$ cat src/rtl/vedic_divider_pkg.sv
// Shared types and constants for the 8-by-4 bit sequential flag-digit divider.
// Widths are fixed; the error-saturation values are what a faulted division reports.
package vedic_divider_pkg;

    localparam int DVD_W   = 8;
    localparam int DVS_W   = 4;
    localparam int Q_W     = 5;
    localparam int R_W     = 4;
    localparam int PR_W    = 5;
    localparam int N_STEPS = 5;

    localparam logic [2:0]     LAST_STEP = 3'd4;
    localparam logic [Q_W-1:0] Q_SAT     = 5'h1F;
    localparam logic [R_W-1:0] R_SAT     = 4'hF;

    typedef enum logic [1:0] {
        IDLE = 2'd0,
        ITER = 2'd1,
        DONE = 2'd2
    } state_t;

    // The quotient needs more than 5 bits exactly when the top three dividend bits already reach the divisor.
    function automatic logic div_fault(input logic [2:0] dvd_hi, input logic [DVS_W-1:0] dvs);
        return (dvs == 4'd0) || ({1'b0, dvd_hi} >= dvs);
    endfunction

endpackage

$ cat src/rtl/vedic_div_step.sv
// One combinational flag-digit step: append the next dividend bit to the partial
// remainder, then subtract the divisor when it fits.
module vedic_div_step
    import vedic_divider_pkg::*;
(
    input  logic [PR_W-1:0]  pr_in,
    input  logic             dvd_bit,
    input  logic [DVS_W-1:0] divisor,
    output logic [PR_W-1:0]  pr_out,
    output logic             q_bit
);

    logic [PR_W:0] shifted_s;
    logic [PR_W:0] diff_s;

    assign shifted_s = {pr_in, dvd_bit};
    assign diff_s    = shifted_s - {2'b00, divisor};

    // Compare/subtract; the upper bit only matters in the overflow case, whose result is discarded.
    always_comb begin
        pr_out = shifted_s[PR_W-1:0];
        q_bit  = 1'b0;
        if (shifted_s >= {2'b00, divisor}) begin
            pr_out = diff_s[PR_W-1:0];
            q_bit  = 1'b1;
        end else begin
            pr_out = shifted_s[PR_W-1:0];
            q_bit  = 1'b0;
        end
    end

endmodule

$ cat src/rtl/vedic_divider.sv
// Sequential unsigned divider: resolves one quotient bit per clock, MSB first,
// behind a start/done handshake. Errors are decided when the operands are captured.
module vedic_divider
    import vedic_divider_pkg::*;
(
    input  logic             clk,
    input  logic             rst,
    input  logic             start,
    input  logic [DVD_W-1:0] dividend,
    input  logic [DVS_W-1:0] divisor,
    output logic             busy,
    output logic             done,
    output logic [Q_W-1:0]   quotient,
    output logic [R_W-1:0]   remainder,
    output logic             div_err
);

    state_t           state_r;
    state_t           state_nx_s;
    logic [2:0]       step_r;
    logic [PR_W-1:0]  pr_r;
    logic [4:0]       bits_r;
    logic [DVS_W-1:0] dvs_r;
    logic [3:0]       q_acc_r;
    logic             err_r;

    logic             busy_r;
    logic             done_r;
    logic [Q_W-1:0]   quotient_r;
    logic [R_W-1:0]   remainder_r;
    logic             div_err_r;

    logic [PR_W-1:0]  pr_nx_s;
    logic             q_bit_s;

    vedic_div_step u_step (
        .pr_in   (pr_r),
        .dvd_bit (bits_r[4]),
        .divisor (dvs_r),
        .pr_out  (pr_nx_s),
        .q_bit   (q_bit_s)
    );

    // Next-state logic for the IDLE -> ITER -> DONE sequence.
    always_comb begin
        state_nx_s = state_r;
        case (state_r)
            IDLE: begin
                if (start) begin
                    state_nx_s = ITER;
                end else begin
                    state_nx_s = IDLE;
                end
            end
            ITER: begin
                if (step_r == LAST_STEP) begin
                    state_nx_s = DONE;
                end else begin
                    state_nx_s = ITER;
                end
            end
            DONE:    state_nx_s = IDLE;
            default: state_nx_s = IDLE;
        endcase
    end

    // State, iteration datapath and registered handshake/result outputs.
    always_ff @(posedge clk or posedge rst) begin
        if (rst) begin
            state_r     <= IDLE;
            step_r      <= 3'd0;
            pr_r        <= 5'd0;
            bits_r      <= 5'd0;
            dvs_r       <= 4'd0;
            q_acc_r     <= 4'd0;
            err_r       <= 1'b0;
            busy_r      <= 1'b0;
            done_r      <= 1'b0;
            quotient_r  <= 5'd0;
            remainder_r <= 4'd0;
            div_err_r   <= 1'b0;
        end else begin
            state_r <= state_nx_s;
            busy_r  <= (state_nx_s == ITER);
            done_r  <= (state_nx_s == DONE);
            case (state_r)
                IDLE: begin
                    if (start) begin
                        pr_r    <= {2'b00, dividend[7:5]};
                        bits_r  <= dividend[4:0];
                        dvs_r   <= divisor;
                        step_r  <= 3'd0;
                        q_acc_r <= 4'd0;
                        err_r   <= div_fault(dividend[7:5], divisor);
                    end
                end
                ITER: begin
                    pr_r    <= pr_nx_s;
                    bits_r  <= {bits_r[3:0], 1'b0};
                    q_acc_r <= {q_acc_r[2:0], q_bit_s};
                    step_r  <= step_r + 3'd1;
                    if (step_r == LAST_STEP) begin
                        if (err_r) begin
                            quotient_r  <= Q_SAT;
                            remainder_r <= R_SAT;
                            div_err_r   <= 1'b1;
                        end else begin
                            quotient_r  <= {q_acc_r, q_bit_s};
                            remainder_r <= pr_nx_s[R_W-1:0];
                            div_err_r   <= 1'b0;
                        end
                    end
                end
                default: begin
                end
            endcase
        end
    end

    assign busy      = busy_r;
    assign done      = done_r;
    assign quotient  = quotient_r;
    assign remainder = remainder_r;
    assign div_err   = div_err_r;

endmodule

$ cat config.mk
export PLATFORM = ihp-sg13g2
export DESIGN_NAME = vedic_divider
export DESIGN_NICKNAME = d
export VERILOG_FILES = /design/src/rtl/vedic_divider_pkg.sv /design/src/rtl/vedic_div_step.sv /design/src/rtl/vedic_divider.sv
export SDC_FILE = /design/constraint.sdc
export NUM_CORES = 1
export LEC_CHECK = 0
export ABC_CLOCK_PERIOD_IN_PS = 1600
export BUFFER_PORTS_ARGS = -buffer_cell sg13g2_buf_4
export CORE_ASPECT_RATIO = 0.7
export CORE_MARGIN = 20
export CORE_UTILIZATION = 25
export DETAILED_ROUTE_END_ITERATION = 10
export GPL_ROUTABILITY_DRIVEN = 0
export SYNTH_ARGS = -nofsm -noshare
export SYNTH_HDL_FRONTEND = slang
export SYNTH_SLANG_ARGS = --single-unit
$ cat constraint.sdc
create_clock -name clk -period 1.6 [get_ports clk]
set_input_delay 0.32 -clock clk [delete_from_list [all_inputs] [get_ports clk]]
set_output_delay 0.32 -clock clk [all_outputs]
set_load 0.01 [all_outputs]
==> results.py, run 1 <==
metrics = {
    "route": {
        "drt-metal2-wl_um": 2420,
        "routed_wl_um": 5630,
        "wire_per_inst_um": 25.4,
        "ant_nets": 0,
        "route.metal4.wl_um": 17,
        "drc": 0,
        "drt_first_iter_violations": 30,
        "wl_metal3_um": 3200,
        "firstDrtPassIters": 4,
        "via_per_inst": 5.83,
        "vias": 1294,
    },
    "status": {
        "status": "completed",
    },
    "placement": {
        "io_buffers": 26,
        "place_inst": 207,
        "dp_hpwl_um": 4450,
    },
    "clock_network": {
        "path_clk_slew_ns": 0.04,
        "clock-sinks": 34,
        "cts_setup_buffers": 0,
        "post_cts_resized": 0,
        "cts_tree": "built",
        "cts_inserted_buffers": 9,
        "htreeDepth": 3,
        "clockRootBuffer": "buf_4",
        "cts_hold_buffers": 0,
        "clk_latency_ns": 0.22,
        "cts.path.max_buffers": 2,
    },
    "yosys": {
        "synth_seq_cells": 34,
        "synth_cells": 174,
        "avgSynthCellArea_um2": 17.3,
        "syn_nets": 189,
        "synth-seq-area-share_pct": 55.4,
        "synthTopCellsByArea": "dfrbpq_1, o21ai_1, a21oi_1",
        "yosysTopAreaCell": "dfrbpq_1",
        "yosysWarnings": 1,
        "netlist_area_um2": 3000,
        "ys.flop_type": "dfrbpq_1",
        "synthDistinctLibCells": 26,
        "synth_top_area_share_pct": 55.4,
    },
    "worst_setup_path": {
        "end_kind": "register",
        "criticalPathCategory": "reg -> reg",
        "crit_path_start_kind": "register",
        "crit_arrival_ns": 1.32,
        "r2r_slack_ns": 0.37,
        "crit_fanout": 8,
        "worst_ep_required_time_ns": 1.69,
    },
    "timing": {
        "fin_setup_tns_ns": 0,
        "min_period_over_period_pct": 76.6,
        "slew_headroom_pct": 86.7,
        "timing.final.crit_period_ns": 1.23,
        "holdWs_ns": 0.263,
        "rsz0062_at_grt": "false",
        "drv_fanout": 0,
        "worst-slew-pin-transition_ns": 0.332,
        "setup_violations": 0,
        "hold_viol": 0,
        "finClkSkew_ns": 0.00280,
        "slew_viol_final": 0,
        "fmax_ghz": 0.816,
    },
    "run": {
        "drv_cap": 0,
    },
    "die": {
        "tap-cell-count": 0,
        "io_pins": 27,
        "die_w_um": 171,
        "die_y_um": 132,
        "die_area_um2": 22500,
        "core_um2": 11400,
        "start_util_pct": 26.5,
        "rows": 23,
    },
    "pwr": {
        "irDropWorstVdd_uv": 11200,
        "power.static_leakage_uw": 0.500,
        "p_per_area_nw_per_um2": 964,
    },
    "layout": {
        "antenna_cells": 0,
        "final_common_cell": "buf_4",
        "drive_gt1_share_pct": 23.0,
        "syn_to_final_growth_pct": 20.7,
        "fill_cells": 760,
        "mostFrequentLayoutCells": "buf_4, dfrbpq_1, o21ai_1, inv_1, a21oi_1",
        "final_cells": 222,
        "fin_nets": 233,
    },
    "global_route": {
        "grt_max_degree": 9,
        "grt_usage_pct": 3.56,
        "grt_pass1_wl_um": 8760,
        "overflow": 0,
        "antenna_found_initial": 0,
        "grt_pass1_vias": 1434,
    },
    "hold_path": {
        "min_path_type": "in -> reg",
    },
}
==> state kept, by name, summed over array words and instances (netlist names) <==
name	flops
q_acc_r	4
remainder	4
dvs_r	4
busy	1
done	1
quotient	5
pr_r	5
bits_r	5
err_r	1
step_r	3
div_err	1
==> path summary, 6_finish.rpt <==
kind                                            to                   from  cells past startpoint
hold reg to reg              bits_r[2]$_DFFE_PP0P_  bits_r[2]$_DFFE_PP0P_                      2
hold / removal                dvs_r[0]$_DFFE_PP0P_             divisor[0]                      3
setup reg to reg           quotient[4]$_DFFE_PP0P_         done$_DFF_PP0_                      7
setup / recovery           quotient[4]$_DFFE_PP0P_         done$_DFF_PP0_                      7
max in group asynchronous  quotient[2]$_DFFE_PP0P_                    rst                      3
min in group asynchronous    step_r[1]$_DFFE_PP0P_                    rst                      2
==> synthesized netlist by cell type (4+ instances only) <==
library cell  count
xnor2_1           4
nor2b_1           8
nand2b_1          6
inv_1            15
a22oi_1           8
nor2_1            7
nand2_1           9
o21ai_1          27
dfrbpq_1         34
and2_1            7
a21oi_1          14
nand3_1           7
==> power breakdown <==
group | switching (uW) | total, uW | internal, uW
clock network | 204 | 421 | 217
logic | 610 | 1180 | 569
registers | 204 | 1900 | 1690
==> critical path, stage by stage (launching register included) <==
cell	delay [ns]
dfrbpq_1	0.22
nand2b_2	0.19
nor2_2	0.10
and2_1	0.16
buf_1	0.14
buf_1	0.18
o21ai_1	0.07
o21ai_1	0.04
==> layer usage <==
layer,track usage [%],part of all wire (%)
Metal5,0,0
Metal4,0,0.30
Metal3,7.38,57
Metal2,6.74,43
==> stage by stage <==
step | instance area (um^2) | util (%) | setup WS, ns | total power [uW]
2_1_floorplan | 3000 | - | 0.483 | 2650
4_1_cts | 3630 | 32.0 | 0.364 | 3520
5_1_grt | 3630 | 32.0 | 0.266 | 3700
3_3_place_gp | 3460 | 30.5 | 0.409 | 3090
3_5_place_dp | 3460 | 30.5 | 0.378 | 3090
6_report | 3630 | 32.0 | 0.374 | 3500
==> kinds of logic (layout without fill, tap and decap cells) <==
kind of cell,after synthesis,in the layout,synth area share [%]
simple gates,56,56,17.8
xor+xnor,4,4,1.93
buf+inv,21,69,4.35
compound gates,55,55,18.0
flops,34,34,55.4
mux,4,4,2.48
==> final cells by class <==
type	instances	area [um^2]	area share (%)
Multi-Input combinational cell	119	1210	33.3
Inverter	15	81.6	2.25
Clock inverter	6	32.7	0.900
Clock buffer	9	131	3.60
Sequential cell	34	1670	45.9
Timing Repair Buffer	39	508	14.0
Note: power is estimated with default switching activity, not from simulation.
==> run 2: changes to the inputs <==
--- a/config.mk
+++ b/config.mk
@@ -5,7 +5,7 @@
 export SDC_FILE = /design/constraint.sdc
 export NUM_CORES = 1
 export LEC_CHECK = 0
-export ABC_CLOCK_PERIOD_IN_PS = 1600
+export ABC_CLOCK_PERIOD_IN_PS = 1100
 export BUFFER_PORTS_ARGS = -buffer_cell sg13g2_buf_4
 export CORE_ASPECT_RATIO = 0.7
 export CORE_MARGIN = 20
==> constraint.sdc (replaced) <==
create_clock -name clk -period 1.1 [get_ports clk]
set_input_delay 0.22 -clock clk [delete_from_list [all_inputs] [get_ports clk]]
set_output_delay 0.22 -clock clk [all_outputs]
set_load 0.01 [all_outputs]
==> run 2 against run 1 <==
- critical path depth is 1 lower
- clock skew is 0.0022 ns higher
- hold slack got worse by 0.10 ns
- register-to-register slack worse by 0.32 ns
- flip-flop and latch count unchanged
- sequential power up 45%
- total power rose by 49%
- critical path type unchanged
- critical endpoint is now pr_r[0]$_DFFE_PP0P_
- largest cell class unchanged
==> results.py, run 2 (synthesized netlist as in run 1, its figures left out) <==
metrics = {
    "status": {
        "status": "completed",
    },
    "hold_path": {
        "hold_end": "dvs_r[0]$_DFFE_PP0P_",
        "timing.hold.worst_path_depth": 3,
        "min_path_type": "in -> reg",
        "hold_start": "divisor[0]",
    },
    "layout": {
        "final_cells": 241,
        "multi_input_area_um2": 1220,
        "fin_nets": 252,
        "mostFrequentLayoutCells": "buf_4, dfrbpq_1, o21ai_1, buf_1, inv_1",
        "syn_to_final_growth_pct": 25.8,
        "antenna_cells": 0,
        "drive_gt1_share_pct": 25.3,
        "final_util_pct": 33.3,
        "final_common_cell": "buf_4",
        "seq_area_um2": 1670,
        "fill_cells": 740,
    },
    "run": {
        "drv_cap": 0,
    },
    "die": {
        "die_w_um": 171,
        "tap-cell-count": 0,
        "rows": 23,
        "die_y_um": 132,
        "die_area_um2": 22500,
        "io_pins": 27,
        "start_util_pct": 26.5,
        "core_um2": 11400,
    },
    "timing": {
        "worst-slew-pin-transition_ns": 0.190,
        "slew_headroom_pct": 92.4,
        "setup_violations": 0,
        "holdWs_ns": 0.163,
        "drv_fanout": 0,
        "fmax_ghz": 0.954,
        "min_period_over_period_pct": 95.3,
        "rsz0062_at_grt": "true",
        "timing.final.crit_period_ns": 1.05,
        "slew_viol_final": 0,
        "finClkSkew_ns": 0.00504,
        "hold_viol": 0,
        "worst_slack_ns": 0.0522,
    },
    "worst_setup_path": {
        "end_kind": "register",
        "crit_path_start_kind": "register",
        "criticalPathCategory": "reg -> reg",
        "path_cells": "nand2b_1 > a21oi_2 > nor3_2 > nor4_2 > xnor2_1 > o21ai_1",
        "reg2reg_to": "pr_r[0]$_DFFE_PP0P_",
        "crit_path_top_delay_cell": "dfrbpq_2",
        "crit_fanout": 4,
        "crit_arrival_ns": 1.13,
        "r2r_slack_ns": 0.05,
        "critPathMaxStageDelay_ns": 0.20,
        "r2r_start": "dvs_r[1]$_DFFE_PP0P_",
        "worst_ep_required_time_ns": 1.18,
        "reg2regPathDepth": 6,
    },
    "route": {
        "drt-metal2-wl_um": 2680,
        "routed_wl_um": 5890,
        "via_per_inst": 5.70,
        "vias": 1373,
        "ant_nets": 0,
        "drc": 0,
        "top_layer_used": "Metal4",
        "wire_per_inst_um": 24.5,
        "drt_first_iter_violations": 27,
        "route.metal4.wl_um": 74,
        "wl_metal3_um": 3140,
        "firstDrtPassIters": 4,
    },
    "pwr": {
        "p_sw_uw": 1530,
        "power_uw": 5220,
        "irDropWorstVdd_uv": 7680,
        "p_comb_share_pct": 35.4,
        "sw_frac_of_total_pct": 29.3,
        "power.static_leakage_uw": 0.495,
        "p_per_area_nw_per_um2": 1380,
        "clockPowerShare_pct": 11.7,
        "power_frac_seq_pct": 52.9,
        "p_int_uw": 3690,
    },
    "clock_network": {
        "cts_hold_buffers": 0,
        "clk_latency_ns": 0.22,
        "cts_inserted_buffers": 9,
        "clock-sinks": 34,
        "htreeDepth": 3,
        "path_clk_slew_ns": 0.04,
        "clockRootBuffer": "buf_4",
        "cts.path.max_buffers": 2,
        "cts_tree": "built",
    },
    "global_route": {
        "grt_pass1_wl_um": 8880,
        "antenna_found_initial": 0,
        "grt_usage_pct": 3.66,
        "grt_pass1_vias": 1400,
        "overflow": 0,
        "grt_max_degree": 9,
    },
    "placement": {
        "preCtsSetupSlack_ns": 0.0262,
        "dp_hpwl_um": 4630,
        "io_buffers": 26,
        "place_inst": 220,
    },
}
==> run 2: cell count changes in the layout (fill, tap and decap cells not counted), sizes merged <==
cell	delta
buf	+19
==> run 2: metrics by stage <==
stage	TNS [ns]	cell area (um^2)
5_1_grt	-0.0406	3780
6_report	0	3780
3_3_place_gp	0	3560
2_1_floorplan	0	3000
4_1_cts	0	3720
3_5_place_dp	0	3560
==> run 2: repair_timing <==
item,in CTS,in global routing
endpoints found under the hold margin,0,0
setup endpoints to repair,0,14
resized for setup,0,5
setup buffers,0,6
==> run 2: final cells by class <==
type / instances / share of cell area (%)
inverters: 15 / 2.16
clock inverters: 6 / 0.864
flip-flops and latches: 34 / 44.2
repair buffers: 58 / 17.1
clock buffers: 9 / 3.46
multi-input cells: 119 / 32.2
==> run 2: worst max path at each step <==
| stage | startpoint | end | slack, ns | cells past startpoint |
|---|---|---|---|---|
| 2_1_floorplan | rst | bits_r[0]$_DFFE_PP0P_ | 0.08 | 1 |
| 6_report | dvs_r[1]$_DFFE_PP0P_ | pr_r[0]$_DFFE_PP0P_ | 0.05 | 6 |
| 3_3_place_gp | pr_r[0]$_DFFE_PP0P_ | remainder[1]$_DFFE_PP0P_ | 0.06 | 6 |
| 4_1_cts | busy$_DFF_PP0_ | pr_r[4]$_DFFE_PP0P_ | 0.01 | 5 |
| 5_1_grt | dvs_r[1]$_DFFE_PP0P_ | pr_r[0]$_DFFE_PP0P_ | -0.03 | 6 |
| 3_5_place_dp | busy$_DFF_PP0_ | pr_r[4]$_DFFE_PP0P_ | 0.03 | 5 |
==> run 2: worst max-delay path, delay by kind of cell, from the launching register on <==
kind / cells / cell delay [ns]
AND/OR/NAND/NOR: 3 / 0.32
AO/OA/AOI/OAI: 2 / 0.26
flip-flops: 1 / 0.20
XOR/XNOR: 1 / 0.13
==> run 2: layer usage <==
layer / vias to the layer above / track usage (%)
Metal1: 757 / -
Metal2: 601 / 7.34
Metal3: 15 / 7.21
Metal4: 0 / 0.0401
Metal5: - / 0
==> run 2: power groups by stage <==
stage               sequential (uW)  combinational, uW  clock (uW)
finish                         2760               1850         614
global route                   2810               2030         684
CTS                            2760               1790         633
detailed placement             2770               1780           0
global placement               2760               1750           0
floorplan                      2730               1120           0
==> run 3: changes to the inputs <==
--- a/config.mk
+++ b/config.mk
@@ -5,6 +5,7 @@
 export SDC_FILE = /design/constraint.sdc
 export NUM_CORES = 1
 export LEC_CHECK = 0
+export ABC_AREA = 1
 export ABC_CLOCK_PERIOD_IN_PS = 1100
 export BUFFER_PORTS_ARGS = -buffer_cell sg13g2_buf_4
 export CORE_ASPECT_RATIO = 0.7
==> run 3 against run 2 <==
- fmax decreased by 9.4%
- design area increased by 2.0%
- wire length increased by 3.6%
- first-iteration DRC count increased by 140%
- the run now ends with negative setup slack unresolved
- highest routed layer unchanged
- combinational power increased by 28%
- synthesized cell count increased by 6.9%
- synthesized area increased by 0.30%
- critical path depth increased by 6
- non-clock buffer count increased by 8
==> results.py, run 3 <==
metrics = {
    "status": {
        "status": "finished with violations",
        "violations": "negative setup slack",
    },
    "timing": {
        "fmax_ghz": 0.865,
        "timing.final.crit_period_ns": 1.16,
        "setup_violations": 9,
        "rsz0062_at_grt": "true",
        "finClkSkew_ns": 0.00464,
        "hold_viol": 0,
        "min_period_over_period_pct": 105,
        "slew_viol_final": 0,
        "worst_slack_ns": -0.0567,
        "worst-slew-pin-transition_ns": 0.211,
        "slew_headroom_pct": 91.6,
        "drv_fanout": 0,
        "fin_setup_tns_ns": -0.167,
    },
    "worst_setup_path": {
        "critical-path-top-delay-family": "simple AND/OR/NAND/NOR gates",
        "critPathMaxStageDelay_ns": 0.20,
        "path_cells": "inv_4 > nand2_2 > a21oi_2 > nor2b_2 > nor2b_2 > nor2b_2 > buf_1 > buf_1 > buf_1 > o21ai_1 > nor2b_2 > o21ai_1",
        "cp.depth": 12,
        "crit_arrival_ns": 1.26,
        "cp_num_buf_inv": 4,
        "crit_path_top_delay_cell": "dfrbpq_2",
        "reg2regPathDepth": 12,
        "crit_fanout": 3,
        "setup.worst_path.start": "pr_r[0]$_DFFE_PP0P_",
        "crit_path_start_kind": "register",
        "criticalPathCategory": "reg -> reg",
        "cpMostUsedCell": "nor2b_2",
        "end_kind": "register",
        "r2r_start": "pr_r[0]$_DFFE_PP0P_",
        "worst_ep_required_time_ns": 1.21,
    },
    "clock_network": {
        "cts_hold_buffers": 0,
        "clockRootBuffer": "buf_4",
        "path_clk_slew_ns": 0.04,
        "cts_inserted_buffers": 9,
        "cts_tree": "built",
        "htreeDepth": 3,
        "clk_latency_ns": 0.23,
        "clock-sinks": 34,
        "cts.path.max_buffers": 2,
    },
    "layout": {
        "drive_gt1_share_pct": 27.7,
        "syn_to_final_growth_pct": 27.9,
        "final_common_cell": "buf_4",
        "antenna_cells": 0,
        "fin_nets": 275,
        "fill_cells": 756,
        "mostFrequentLayoutCells": "buf_4, inv_1, dfrbpq_1, buf_1, nand2_1",
        "final_util_pct": 33.8,
        "final_cells": 264,
    },
    "yosys": {
        "syn_nets": 201,
        "synth_cells": 186,
        "netlist_area_um2": 3010,
        "synth_top_area_share_pct": 55.3,
        "synthDistinctLibCells": 24,
        "yosys.cell_count.top_type": "dfrbpq_1",
        "yosysWarnings": 1,
        "synth-seq-area-share_pct": 55.3,
        "yosys-top-cells-count": "dfrbpq_1, inv_1, nand2_1",
        "ys.flop_type": "dfrbpq_1",
        "synth_seq_cells": 34,
        "yosysTopAreaCell": "dfrbpq_1",
        "avgSynthCellArea_um2": 16.2,
        "synthTopCellsByArea": "dfrbpq_1, inv_1, nand2_1",
    },
    "die": {
        "rows": 23,
        "die_w_um": 171,
        "die_y_um": 132,
        "core_um2": 11400,
        "start_util_pct": 26.5,
        "die_area_um2": 22600,
        "tap-cell-count": 0,
        "io_pins": 27,
    },
    "route": {
        "firstDrtPassIters": 4,
        "wire_per_inst_um": 23.1,
        "ant_nets": 0,
        "routed_wl_um": 6110,
        "via_per_inst": 5.52,
        "vias": 1457,
        "drt_first_iter_violations": 64,
        "drc": 0,
    },
    "hold_path": {
        "timing.hold.worst_path_depth": 3,
        "min_path_type": "in -> reg",
        "hold_start": "dividend[0]",
    },
    "pwr": {
        "power.static_leakage_uw": 0.490,
        "p_per_area_nw_per_um2": 1490,
        "irDropWorstVdd_uv": 36300,
    },
    "global_route": {
        "grt_pass1_wl_um": 9960,
        "antenna_found_initial": 0,
        "grt_usage_pct": 4.04,
        "overflow": 0,
        "grt_max_degree": 9,
        "grt_pass1_vias": 1569,
    },
    "placement": {
        "place_inst": 236,
        "dp_hpwl_um": 4630,
        "io_buffers": 26,
        "preCtsSetupSlack_ns": -0.0387,
    },
    "run": {
        "drv_cap": 0,
    },
}
run 3: cell count changes after synthesis, moves of 7 or more:
cell,delta
nand3_1,+7
inv_1,+14
nand2_1,+11
o21ai_1,-16
and2_1,-7
nand2_2,+8
run 3: worst reg2reg max path, stage by stage, from the launching register on:
cell and delay (ns):
dfrbpq_2 0.20, inv_4 0.03, nand2_2 0.05, a21oi_2 0.09
nor2b_2 0.04, nor2b_2 0.07, nor2b_2 0.05, buf_1 0.07
buf_1 0.07, buf_1 0.08, o21ai_1 0.11, nor2b_2 0.13
o21ai_1 0.06
run 3: final timing paths:
path                                           end  slack [ns]
setup / recovery               pr_r[4]$_DFFE_PP0P_       -0.06
hold / removal               bits_r[0]$_DFFE_PP0P_        0.16
setup reg to reg               pr_r[4]$_DFFE_PP0P_       -0.06
hold reg to reg             q_acc_r[1]$_DFFE_PP0P_        0.29
max in group asynchronous      div_err$_DFFE_PP0P_        0.55
min in group asynchronous  quotient[0]$_DFFE_PP0P_        0.33
run 3: routing by layer:
| layer | GRT usage (%) | wire length (um) | vias up |
|---|---|---|---|
| Metal2 | 9.19 | 2980 | 652 |
| Metal5 | 0 | 0 | - |
| Metal1 | - | - | 785 |
| Metal3 | 7.14 | 3020 | 20 |
| Metal4 | 0 | 98 | 0 |
run 3: metrics by stage:
step / power, uW / cell area, um^2 / hold slack [ns]
6_report: 5740 / 3850 / 0.164
5_1_grt: 6140 / 3850 / 0.142
4_1_cts: 5740 / 3860 / 0.150
3_5_place_dp: 4930 / 3580 / 0.282
3_3_place_gp: 4880 / 3580 / 0.280
2_1_floorplan: 4130 / 3010 / 0.265
run 3: power breakdown:
group | total [uW] | internal (uW) | switching (uW)
logic | 2370 | 1120 | 1250
registers | 2750 | 2530 | 226
clock network | 618 | 316 | 302
run 3: cells by family (layout without fill, tap and decap cells):
group / after synthesis / after routing / share of synthesized area [%]
buffers and inverters: 36 / 114 / 7.29
AND/OR/NAND/NOR: 68 / 68 / 20.3
XOR/XNOR: 6 / 6 / 2.89
flip-flops: 34 / 34 / 55.3
AO/OA/AOI/OAI: 40 / 40 / 13.1
multiplexers: 2 / 2 / 1.20
run 3: what timing repair did:
action | 4_1_cts | 5_1_grt
pin swaps | 3 | 5
endpoints found under the setup margin | 6 | 11
hold endpoints to repair | 0 | 0
resized for setup | 4 | 2
setup buffers | 14 | 0
run 3: area by class of cell:
type                            count  area [um^2]  share of cell area (%)
Clock inverter                      6         32.7                   0.847
Sequential cell                    34         1670                    43.4
Clock buffer                        9          131                    3.39
Inverter                           33          194                    5.04
Timing Repair Buffer               66          693                    18.0
Multi-Input combinational cell    116         1130                    29.4
